$ cat src/rtl/aes_pkg.sv
// ----------------------------------------------------------------------------
// aes_pkg
// Shared constants and types for the AES CTR-mode counter register.
//   SliceSizeCtr  : width of one counter slice handed to the increment FSM
//   NumSlicesCtr  : slices per counter (counter width = product of the two)
//   SliceIdxWidth : width of a slice index
//   CtrCntDone    : write count after every slice has been written back
//   aes_ctr_reg_e : sequencer states, sparse so single/double flips are caught
// ----------------------------------------------------------------------------
package aes_pkg;

    localparam int unsigned SliceSizeCtr  = 16;
    localparam int unsigned NumSlicesCtr  = 8;
    localparam int unsigned SliceIdxWidth = 3;
    localparam int unsigned CtrWidth      = SliceSizeCtr * NumSlicesCtr;

    // One extra bit so the count can hold NumSlicesCtr itself.
    localparam logic [SliceIdxWidth:0] CtrCntDone = (SliceIdxWidth + 1)'(NumSlicesCtr);

    // Pairwise Hamming distance >= 3 between all encodings.
    typedef enum logic [5:0] {
        CtrIdle  = 6'b000111,
        CtrWait  = 6'b011000,
        CtrError = 6'b101101
    } aes_ctr_reg_e;

endpackage

$ cat src/rtl/aes_ctr_reg.sv
// ----------------------------------------------------------------------------
// aes_ctr_reg
// 128-bit CTR-mode counter register and sequencer for the slice-wise
// increment FSM that sits beside this block. Software loads slices while idle;
// on a request the FSM reads one slice at a time through ctr_slice_o and
// writes the incremented slice back. This block never adds; it only stores,
// sequences and cross-checks the FSM's write-back order.
//
// Ports
//   clk_i, rst_ni        clock, asynchronous active-low reset
//   iv_i, iv_we_i        software counter value and per-slice write enables
//   incr_req_i           level request from control, held until incr_ack_o
//   mr_err_i             multi-rail error from control -> ERROR
//   incr_ack_o           one-cycle completion pulse
//   ctr_o                current counter register
//   ctr_wrap_o           pulses with incr_ack_o when the result is all-zero
//   load_err_o           pulses when a software write is rejected (busy/error)
//   fsm_incr_o           start strobe to the increment FSM
//   fsm_ready_i          increment FSM idle
//   ctr_slice_idx_i      slice index driven by the FSM
//   ctr_slice_o          selected slice to the FSM
//   ctr_slice_i, ctr_we_i  incremented slice and its write enable from the FSM
//   incr_err_o, alert_o  error to the FSM and fatal alert (terminal until reset)
//
// Configuration
//   AES_CTR_REG_WRAP_ALERT_EN : when defined, a wrap at completion still acks
//   but moves to ERROR, so alert_o latches from the following cycle.
// ----------------------------------------------------------------------------
module aes_ctr_reg
    import aes_pkg::*;
(
    input  logic                     clk_i,
    input  logic                     rst_ni,
    input  logic [CtrWidth-1:0]      iv_i,
    input  logic [NumSlicesCtr-1:0]  iv_we_i,
    input  logic                     incr_req_i,
    input  logic                     mr_err_i,
    output logic                     incr_ack_o,
    output logic [CtrWidth-1:0]      ctr_o,
    output logic                     ctr_wrap_o,
    output logic                     load_err_o,
    output logic                     fsm_incr_o,
    input  logic                     fsm_ready_i,
    input  logic [SliceIdxWidth-1:0] ctr_slice_idx_i,
    output logic [SliceSizeCtr-1:0]  ctr_slice_o,
    input  logic [SliceSizeCtr-1:0]  ctr_slice_i,
    input  logic                     ctr_we_i,
    output logic                     incr_err_o,
    output logic                     alert_o
);

    aes_ctr_reg_e state_d, state_q;
    logic [SliceIdxWidth:0] cnt_d, cnt_q;
    logic [NumSlicesCtr-1:0][SliceSizeCtr-1:0] ctr_d, ctr_q;
    logic [NumSlicesCtr-1:0][SliceSizeCtr-1:0] iv_slices;
    logic idx_ok, wr_bad, ctr_zero;

    assign iv_slices   = iv_i;
    assign ctr_o       = ctr_q;
    assign ctr_slice_o = ctr_q[ctr_slice_idx_i];
    assign ctr_zero    = (ctr_q == '0);

    // The FSM must write slices strictly in order 0..NumSlicesCtr-1, so the
    // index it presents always equals the number of writes seen so far.
    assign idx_ok = ({1'b0, ctr_slice_idx_i} == cnt_q);
    assign wr_bad = ctr_we_i & ~idx_ok;

    always_comb begin
        state_d    = state_q;
        cnt_d      = cnt_q;
        ctr_d      = ctr_q;
        incr_ack_o = 1'b0;
        ctr_wrap_o = 1'b0;
        load_err_o = 1'b0;
        fsm_incr_o = 1'b0;
        incr_err_o = 1'b0;
        alert_o    = 1'b0;

        case (state_q)
            CtrIdle: begin
                // Load first: an increment started this cycle reads the
                // freshly loaded slices from the next cycle on.
                for (int k = 0; k < NumSlicesCtr; k++) begin
                    if (iv_we_i[k]) ctr_d[k] = iv_slices[k];
                end
                fsm_incr_o = incr_req_i & fsm_ready_i;
                if (ctr_we_i) begin
                    state_d = CtrError;
                end else if (fsm_incr_o) begin
                    cnt_d   = '0;
                    state_d = CtrWait;
                end
            end

            CtrWait: begin
                load_err_o = |iv_we_i;
                if (ctr_we_i) begin
                    if (idx_ok) begin
                        ctr_d[ctr_slice_idx_i] = ctr_slice_i;
                        cnt_d = cnt_q + 1'b1;
                    end else begin
                        state_d = CtrError;
                    end
                end
                // An out-of-order write in the same cycle as ready must not
                // be masked by a completion.
                if (fsm_ready_i && !wr_bad) begin
                    if (cnt_q == CtrCntDone) begin
                        incr_ack_o = 1'b1;
                        ctr_wrap_o = ctr_zero;
`ifdef AES_CTR_REG_WRAP_ALERT_EN
                        state_d = ctr_zero ? CtrError : CtrIdle;
`else
                        state_d = CtrIdle;
`endif
                    end else begin
                        state_d = CtrError;
                    end
                end
            end

            CtrError: begin
                alert_o    = 1'b1;
                incr_err_o = 1'b1;
                load_err_o = |iv_we_i;
            end

            default: begin
                // Corrupted state encoding.
                alert_o    = 1'b1;
                incr_err_o = 1'b1;
                state_d    = CtrError;
            end
        endcase

        // Control-side fault overrides everything, including a same-cycle
        // slice write or completion.
        if (mr_err_i) begin
            state_d    = CtrError;
            ctr_d      = ctr_q;
            cnt_d      = cnt_q;
            incr_ack_o = 1'b0;
            ctr_wrap_o = 1'b0;
            fsm_incr_o = 1'b0;
        end
    end

    always_ff @(posedge clk_i or negedge rst_ni) begin
        if (!rst_ni) begin
            state_q <= CtrIdle;
            cnt_q   <= '0;
            ctr_q   <= '0;
        end else begin
            state_q <= state_d;
            cnt_q   <= cnt_d;
            ctr_q   <= ctr_d;
        end
    end

endmodule

$ cat config.mk
export PLATFORM = asap7
export DESIGN_NAME = aes_ctr_reg
export DESIGN_NICKNAME = d
export VERILOG_FILES = /design/src/rtl/aes_pkg.sv /design/src/rtl/aes_ctr_reg.sv
export SDC_FILE = /design/constraint.sdc
export NUM_CORES = 1
export LEC_CHECK = 0
export BUFFER_PORTS_ARGS = -buffer_cell BUFx4_ASAP7_75t_R
export CAP_MARGIN = 10
export CELL_PAD_IN_SITES_DETAIL_PLACEMENT = 1
export CELL_PAD_IN_SITES_GLOBAL_PLACEMENT = 2
export CORE_MARGIN = 1
export CORE_UTILIZATION = 34
export CORNER = BC
export DETAILED_ROUTE_END_ITERATION = 12
export PLACE_DENSITY_LB_ADDON = 0.1
export SLEW_MARGIN = 20
export SYNTH_ARGS = -nofsm -noshare
export SYNTH_HDL_FRONTEND = slang
export SYNTH_SLANG_ARGS = --single-unit
$ cat constraint.sdc
# times in ps, capacitances in fF
create_clock -name clk_i -period 335 [get_ports clk_i]
set_input_delay 83.75 -clock clk_i [delete_from_list [all_inputs] [get_ports clk_i]]
set_output_delay 83.75 -clock clk_i [all_outputs]
set_load 5 [all_outputs]
==> results_tabular.tex, run 1 <==
\begin{tabular}{lr}
\hline
Metric & Value \\
\hline
\multicolumn{2}{l}{\textbf{Run status}} \\
Outcome & finished with violations \\
Violations in the final reports & negative setup slack \\
\multicolumn{2}{l}{\textbf{Global routing}} \\
Pin count of the biggest net entering global routing & 64 \\
Total global routing track utilization & 14.4\% \\
Most Used Layer, Global Route & M2 \\
M2 routing resource usage after global routing & 33.1\% \\
Global-route wire length before repair & about 8600 microns \\
M4 track demand over resource & between 4 and 5\% \\
Number of global-route vias before repair & approximately 13,000 \\
Final global-route overflow total & 0 \\
M3 track utilization from global routing & 29.4\% \\
\multicolumn{2}{l}{\textbf{Timing}} \\
Measured slew at the worst slew-check pin & 165 ps \\
Final Worst Setup Slack & -10.8 ps \\
Total count of max-transition violations in the final report & 0 \\
Number of endpoints failing setup at the final stage & 1 \\
Largest clock skew in the final design & 4.03 ps \\
Final min period & 346 ps \\
Hold violation total from the final report & 0 \\
Fraction of the cycle the final worst path needs & 103\% \\
Remaining max-slew budget at the tightest pin & 48.3\% \\
RSZ-0062 raised after global routing & true \\
F\_max & 2890 MHz \\
\multicolumn{2}{l}{\textbf{Synth}} \\
Fraction of synthesized cell area in xor and xnor cells & 0.699\% \\
Yosys synthesis warning count & 1 \\
Syn Inst Count & 1,116 \\
Flop and latch count out of synthesis & 137 \\
Flip-flop cell with the highest count after synthesis & DFFASRHQNx1 \\
Main combinational cell family by area after synthesis & simple AND/OR/NAND/NOR gates \\
Avg Synthesized Cell Area & about 0.13 sq um \\
Simple-gate portion of the synthesized area & 30.3\% \\
Summed instance area of the synthesized netlist & 144 sq um \\
Compound-Gate Fraction of Synth Area & 21.0\% \\
Share of synthesized cell area in full adder, half adder and majority cells & 0\% \\
Seq/Total Area, Yosys & 36.1\% \\
Library cells used by synthesis & 33 \\
Async set-reset flop share out of synthesis & 100\% \\
\multicolumn{2}{l}{\textbf{Route}} \\
Number of violations reported at the end of detailed-routing iteration 0 & approximately 280 \\
Routed length per instance & between 3 and 4 microns \\
Total number of vias & 14,000 \\
Via/cell ratio & 8.08 \\
1st-pass router iterations & 5 \\
Count of unresolved DRC violations after routing & 0 \\
Routed Wire Length & roughly 6200 microns \\
Detail Route Antenna Nets & 0 \\
\multicolumn{2}{l}{\textbf{Finish}} \\
Count of non-filler cells in the finished layout & 1,729 \\
Most frequent standard cell in the layout excluding fill and tap cells & BUFx4 \\
Signed area change from the synthesized netlist to the final layout & 31.5\% \\
Number of nets in the final layout & 1,728 \\
Diodes inserted & 0 \\
Proportion of layout cells with a drive suffix above 1 & about 29\% \\
Leading cell types in the layout, fill and taps excluded & BUFx4 (310), INVx1 (162), DFFASRHQNx1 (137), TIEHIx1 (137), AND4x1 (136) \\
Number of fill cells & roughly 2,800 \\
\multicolumn{2}{l}{\textbf{Setup path}} \\
CP max FO & 2 \\
Reg2reg start & state\_q[1]\$\_DFFE\_PN1P\_ \\
Critical path's slowest cell & DFFASRHQNx1 \\
Crit path required time & 251 ps \\
List of cells traversed by the critical path & AND4x1 -> AND5x1 -> AND4x1 -> AND4x1 -> AND4x1 -> BUFx6f \\
Number of cells on the worst reg-to-reg path & 6 \\
Most prevalent standard cell on the critical path & AND4x1 \\
Max stage delay on crit path & 44 ps \\
Critical path class & flip-flop to primary output \\
Endpoint class of the critical path & primary output \\
Startpoint kind of the worst setup timing path & flip-flop \\
Data arrival time of the critical path & 262 ps \\
WP buf/inv & 1 \\
Capture instance of the worst register-to-register path & ctr\_o[40]\$\_DFFE\_PN0P\_ \\
Register-to-register path setup slack & 23 ps \\
Cell family with most CP delay & simple AND/OR/NAND/NOR gates \\
\multicolumn{2}{l}{\textbf{Clock network}} \\
Clock sink total & 137 \\
Clock-pin slew on the worst setup and hold paths & 12 ps \\
Clock Latency Late Sink & roughly 65 ps \\
Root buffer selected by CTS & BUFx4 \\
Number of H-tree levels & 4 \\
Number of buffers created by CTS & 17 \\
Maximum clock path buffer count & 2 \\
CTS tree & built \\
\multicolumn{2}{l}{\textbf{Die}} \\
X dimension of the die & between 20 and 25 microns \\
Die height & 22.6 microns \\
Die Footprint & 510 sq um \\
I/O pin total & slightly above 300 \\
Starting density of the core & 34.6\% \\
Standard-cell rows & 75 \\
Core Footprint & 416 sq um \\
\multicolumn{2}{l}{\textbf{Placement}} \\
Final HPWL from detailed placement & 4780 microns \\
Count of input and output buffers & slightly above 300 \\
Post-Place Worst Slack & 12.3 ps \\
Final weighted congestion in routability-driven placement & 0.622 \\
Count of placed standard cells including taps & about 1,700 \\
\multicolumn{2}{l}{\textbf{Min path}} \\
Type of the worst min-delay path & input pin to asynchronous set/reset pin \\
\multicolumn{2}{l}{\textbf{Power and ir drop}} \\
IR Drop Worst-Case VDD & between 3 and 4 mV \\
Leakage dissipation & 0.138 uW \\
PD cells & $\sim$7300 nW/um\^{}2 \\
\multicolumn{2}{l}{\textbf{Flow run}} \\
Max Cap Viol & 0 \\
\hline
\end{tabular}
power breakdown:
part	internal [uW]	leakage, uW	switching [uW]	total (uW)
Sequential	503	0.0173	0.274	503
Clock	376	0.00450	264	641
Combinational	114	0.116	132	247
layer usage:
metal | up-vias | routed length [microns]
M2 | 7895 | 2310
M4 | 225 | 646
M3 | 1131 | 3040
M7 | - | 1
M5 | 2 | 229
M6 | 2 | 0
M1 | 4719 | -
Yosys cell counts, types with 2 or more instances:
cell	instances	area share, %
AND2x2	5	0.30
BUFx4f	8	0.65
NAND2x2	2	0.20
AOI22x1	7	0.71
OR3x1	124	7.5
AND3x1	19	1.2
BUFx3	15	0.91
OAI22x1	64	6.5
NAND2x1	123	7.5
XNOR2x2	3	0.33
AND5x2	2	0.41
XOR2x1	3	0.36
AND5x1	17	1.4
AOI21x1	115	9.3
DFFASRHQNx1	137	36
AND4x1	136	9.6
OA211x2	2	0.16
OAI21x1	4	0.32
INVx2	2	0.081
BUFx2	60	3.0
AO21x1	36	2.2
INVx1	162	4.9
OR4x1	24	1.7
BUFx6f	3	0.30
OR5x1	4	0.32
NOR2x1	2	0.12
BUFx12f	11	2.0
OA21x2	21	1.5
worst max-delay path by stage:
| stage | endpoint | cells after the start | start | slack (ps) |
|---|---|---|---|---|
| 3_5_place_dp | ctr_wrap_o | 7 | ctr_slice_idx_i[1] | 12 |
| 5_1_grt | ctr_wrap_o | 6 | ctr_o[73]$_DFFE_PN0P_ | -18 |
| 2_1_floorplan | ctr_slice_o[14] | 8 | ctr_slice_idx_i[2] | 0.03 |
| 3_3_place_gp | ctr_wrap_o | 7 | ctr_slice_idx_i[1] | 13 |
| 4_1_cts | ctr_wrap_o | 6 | ctr_o[73]$_DFFE_PN0P_ | -13 |
| 6_report | ctr_wrap_o | 6 | ctr_o[53]$_DFFE_PN0P_ | -11 |
cells by family (layout without fill, tap and decap cells):
logic type             Yosys count  in the layout
AO/OA/AOI/OAI                  252            252
XOR/XNOR                         6              6
buffers and inverters          261            588
flip-flops                     137            137
AND/OR/NAND/NOR                459            459
other                            1            137
sequential cells by signal (all words and copies together) (netlist names):
signal	flops
state_q	5
ctr_o	128
cnt_q	4
final cells by class:
type,count,area [sq um],share of cell area (%)
clock buffers,26,4.55,2.40
clock inverters,5,0.423,0.223
inverters,164,7.20,3.81
multi-input cells,717,74.8,39.5
flip-flops and latches,137,51.9,27.4
well taps,150,4.37,2.31
tie cells,137,5.99,3.17
repair buffers,393,40.0,21.1
per-stage QoR:
step	total power [uW]	area (sq um)	utilization [%]	setup TNS (ps)	hold WS (ps)
floorplan	628	150	-	0	38.6
global placement	759	184	44.3	0	41.6
detailed placement	759	184	44.3	0	42.1
CTS	1390	189	45.5	-12.6	29.1
global route	1420	189	45.6	-17.7	26.2
finish	1390	189	45.6	-10.8	27.7
timing repair:
action	in CTS	in global routing
hold buffers	0	0
endpoints found under the hold margin	0	0
endpoints found under the setup margin	3	4
pin swaps	3	2
gates resized for setup	2	0
setup buffers	0	4
No activity file was read; power rests on OpenSTA's default activity.
==> run 2: changes to the inputs <==
--- a/config.mk
+++ b/config.mk
@@ -9,11 +9,12 @@
 export CAP_MARGIN = 10
 export CELL_PAD_IN_SITES_DETAIL_PLACEMENT = 1
 export CELL_PAD_IN_SITES_GLOBAL_PLACEMENT = 2
-export CORE_MARGIN = 1
+export CORE_ASPECT_RATIO = 0.9
 export CORE_UTILIZATION = 34
 export CORNER = BC
 export DETAILED_ROUTE_END_ITERATION = 12
 export PLACE_DENSITY_LB_ADDON = 0.1
+export RECOVER_POWER = 25
 export SLEW_MARGIN = 20
 export SYNTH_ARGS = -nofsm -noshare
 export SYNTH_HDL_FRONTEND = slang
==> results_tabular.tex, run 2 (synthesized netlist as in run 1, its figures left out) <==
\begin{tabular}{lr}
\hline
Metric & Value \\
\hline
\multicolumn{2}{l}{\textbf{Die}} \\
Die height & 21.5 microns \\
X dimension of the die & 23.7 microns \\
Standard-cell rows & 71 \\
Starting density of the core & 34.7\% \\
Core Footprint & 415 sq um \\
Die Footprint & 510 sq um \\
I/O pin total & 311 \\
\multicolumn{2}{l}{\textbf{Setup path}} \\
List of cells traversed by the critical path & AND4x1 -> AND5x1 -> AND4x1 -> AND4x1 -> AND4x1 -> BUFx6f \\
Startpoint kind of the worst setup timing path & flip-flop \\
CP max FO & 2 \\
Crit path required time & 251 ps \\
Critical path's slowest cell & DFFASRHQNx1 \\
Endpoint class of the critical path & primary output \\
Critical path class & flip-flop to primary output \\
Worst setup path startpoint & ctr\_o[3]\$\_DFFE\_PN0P\_ \\
Data arrival time of the critical path & approximately 250 ps \\
Reg2reg start & state\_q[2]\$\_DFFE\_PN1P\_ \\
Most prevalent standard cell on the critical path & AND4x1 \\
Max stage delay on crit path & 43 ps \\
\multicolumn{2}{l}{\textbf{Finish}} \\
Number of nets in the final layout & 1,728 \\
Signed area change from the synthesized netlist to the final layout & 32.6\% \\
Most frequent standard cell in the layout excluding fill and tap cells & BUFx4 \\
Leading cell types in the layout, fill and taps excluded & BUFx4 (308), INVx1 (162), DFFASRHQNx1 (137), TIEHIx1 (137), AND4x1 (136) \\
Diodes inserted & 0 \\
Number of fill cells & $\sim$2,800 \\
Flip-flop count of the largest register, all copies and words added & roughly 130 \\
Proportion of layout cells with a drive suffix above 1 & 29.4\% \\
\multicolumn{2}{l}{\textbf{Clock network}} \\
Clock Latency Late Sink & 60 ps \\
Maximum clock path buffer count & 2 \\
Root buffer selected by CTS & BUFx8 \\
Number of buffers created by CTS & 17 \\
Number of hold-repair buffers added at the cts stage & 0 \\
CTS tree & built \\
Number of H-tree levels & 4 \\
Clock sink total & 137 \\
Clock-pin slew on the worst setup and hold paths & 11 ps \\
\multicolumn{2}{l}{\textbf{Power and ir drop}} \\
Internal power & about 1200 uW \\
IR Drop Worst-Case VDD & around 6.0 mV \\
Share of power burned in the clock network & between 50\% and 60\% \\
Switching share of total power & 26.8\% \\
Leakage dissipation & 0.140 uW \\
PD cells & approximately 8500 nW/um\^{}2 \\
Switching component of the power & about 430 uW \\
Combinational share of power & 15.2\% \\
Sequential cell fraction of total power & a little under a third \\
\multicolumn{2}{l}{\textbf{Global routing}} \\
M3 track utilization from global routing & 27.9\% \\
Most Used Layer, Global Route & M2 \\
M2 routing resource usage after global routing & 33.1\% \\
Global-route wire length before repair & 8540 microns \\
M4 track demand over resource & 5.12\% \\
Number of global-route vias before repair & roughly 12,000 \\
Final global-route overflow total & 0 \\
Total global routing track utilization & 14.4\% \\
Pin count of the biggest net entering global routing & 64 \\
\multicolumn{2}{l}{\textbf{Placement}} \\
Count of input and output buffers & 310 \\
Final weighted congestion in routability-driven placement & between 0.6 and 0.7 \\
Post-Place Worst Slack & between 9 and 10 ps \\
Final HPWL from detailed placement & $\sim$4800 microns \\
\multicolumn{2}{l}{\textbf{Run status}} \\
Outcome & finished with violations \\
Violations in the final reports & negative setup slack \\
\multicolumn{2}{l}{\textbf{Timing}} \\
Remaining max-slew budget at the tightest pin & 13.4\% \\
Measured slew at the worst slew-check pin & 277 ps \\
Final min period & around 340 ps \\
Number of endpoints failing setup at the final stage & 1 \\
Fraction of the cycle the final worst path needs & 101\% \\
Final Worst Setup Slack & -1.87 ps \\
Total count of max-transition violations in the final report & 0 \\
Largest clock skew in the final design & 4.68 ps \\
RSZ-0062 raised after global routing & true \\
Hold violation total from the final report & 0 \\
F\_max & 2970 MHz \\
Final sum of negative setup slack & -1.87 ps \\
\multicolumn{2}{l}{\textbf{Route}} \\
Count of unresolved DRC violations after routing & 0 \\
Detail Route Antenna Nets & 0 \\
1st-pass router iterations & 4 \\
Via/cell ratio & 8.01 \\
Number of violations reported at the end of detailed-routing iteration 0 & 397 \\
Detailed-routing wirelength on M2 & about 2300 microns \\
M4 wirelength from detailed routing & 668 microns \\
M3 routed wirelength & 2890 microns \\
Routed length per instance & $\sim$3.6 microns \\
Total number of vias & between 10,000 and 15,000 \\
Routed Wire Length & between 6000 and 7000 microns \\
\multicolumn{2}{l}{\textbf{Flow run}} \\
Max Cap Viol & 0 \\
\multicolumn{2}{l}{\textbf{Min path}} \\
Source of the worst hold timing path & cnt\_q[3]\$\_DFFE\_PN0P\_ \\
Type of the worst min-delay path & flip-flop to flip-flop \\
\hline
\end{tabular}
run 2: changes by cell type in the layout (fill, tap and decap cells not counted):
cell     change
BUFx3        +1
INVx3        +1
BUFx10      -16
BUFx16f     +16
BUFx8        +1
BUFx6f       -4
BUFx12       +1
BUFx2        +3
BUFx4        -2
INVx5        -1
run 2: final cells by class:
class | count | area, sq um | share of cell area (%)
inverter | 164 | 7.20 | 3.77
multi-input combinational | 717 | 74.8 | 39.2
timing repair buffer | 393 | 39.7 | 20.8
sequential | 137 | 51.9 | 27.2
tie | 137 | 5.99 | 3.14
clock inverter | 5 | 0.394 | 0.206
tap | 142 | 4.14 | 2.17
clock buffer | 26 | 6.65 | 3.48
run 2: timing repair:
item | CTS | global route
pin swaps | 3 | 8
hold endpoints to repair | 0 | 0
gates resized for setup | 2 | 0
endpoints found under the setup margin | 3 | 1
setup buffers | 4 | 1
run 2: power by group through the flow:
stage	Combinational [uW]	Sequential (uW)	Clock [uW]
after detailed placement	244	515	0
after floorplan	114	515	0
after global routing	254	506	886
final	245	506	866
after global placement	244	515	0
after CTS	245	505	867
run 2: metrics by stage:
step | power, uW | instances | area, sq um | util (%) | hold slack (ps)
5_1_grt | 1650 | 1721 | 191 | 46.0 | 44.1
3_5_place_dp | 759 | 1685 | 183 | 44.2 | 42.0
3_3_place_gp | 759 | 1685 | 183 | 44.2 | 41.5
6_report | 1620 | 1721 | 191 | 46.0 | 42.3
4_1_cts | 1620 | 1720 | 191 | 46.0 | 36.1
2_1_floorplan | 628 | 1252 | 150 | - | 38.6
run 2: layer usage:
metal | vias up | part of all wire [%]
M5 | 0 | 4.9
M7 | - | 0
M2 | 7690 | 37
M4 | 262 | 11
M3 | 1109 | 47
M1 | 4719 | -
M6 | 0 | 0
run 2: worst paths after layout:
kind	slack (ps)	end	cells past startpoint
worst max-delay path	-2	ctr_wrap_o	6
worst min-delay path	42	cnt_q[3]$_DFFE_PN0P_	1
worst max register to register	44	ctr_o[119]$_DFFE_PN0P_	6
worst min register to register	42	cnt_q[3]$_DFFE_PN0P_	1
max in group asynchronous	143	ctr_o[35]$_DFFE_PN0P_	2
min in group asynchronous	51	state_q[4]$_DFFE_PN0P_	1
run 2: worst max-delay path: cells and delay by family, from the launching register on:
kind | cells | cell delay [ps]
buf+inv | 1 | 15
flops | 1 | 43
simple gates | 5 | 132
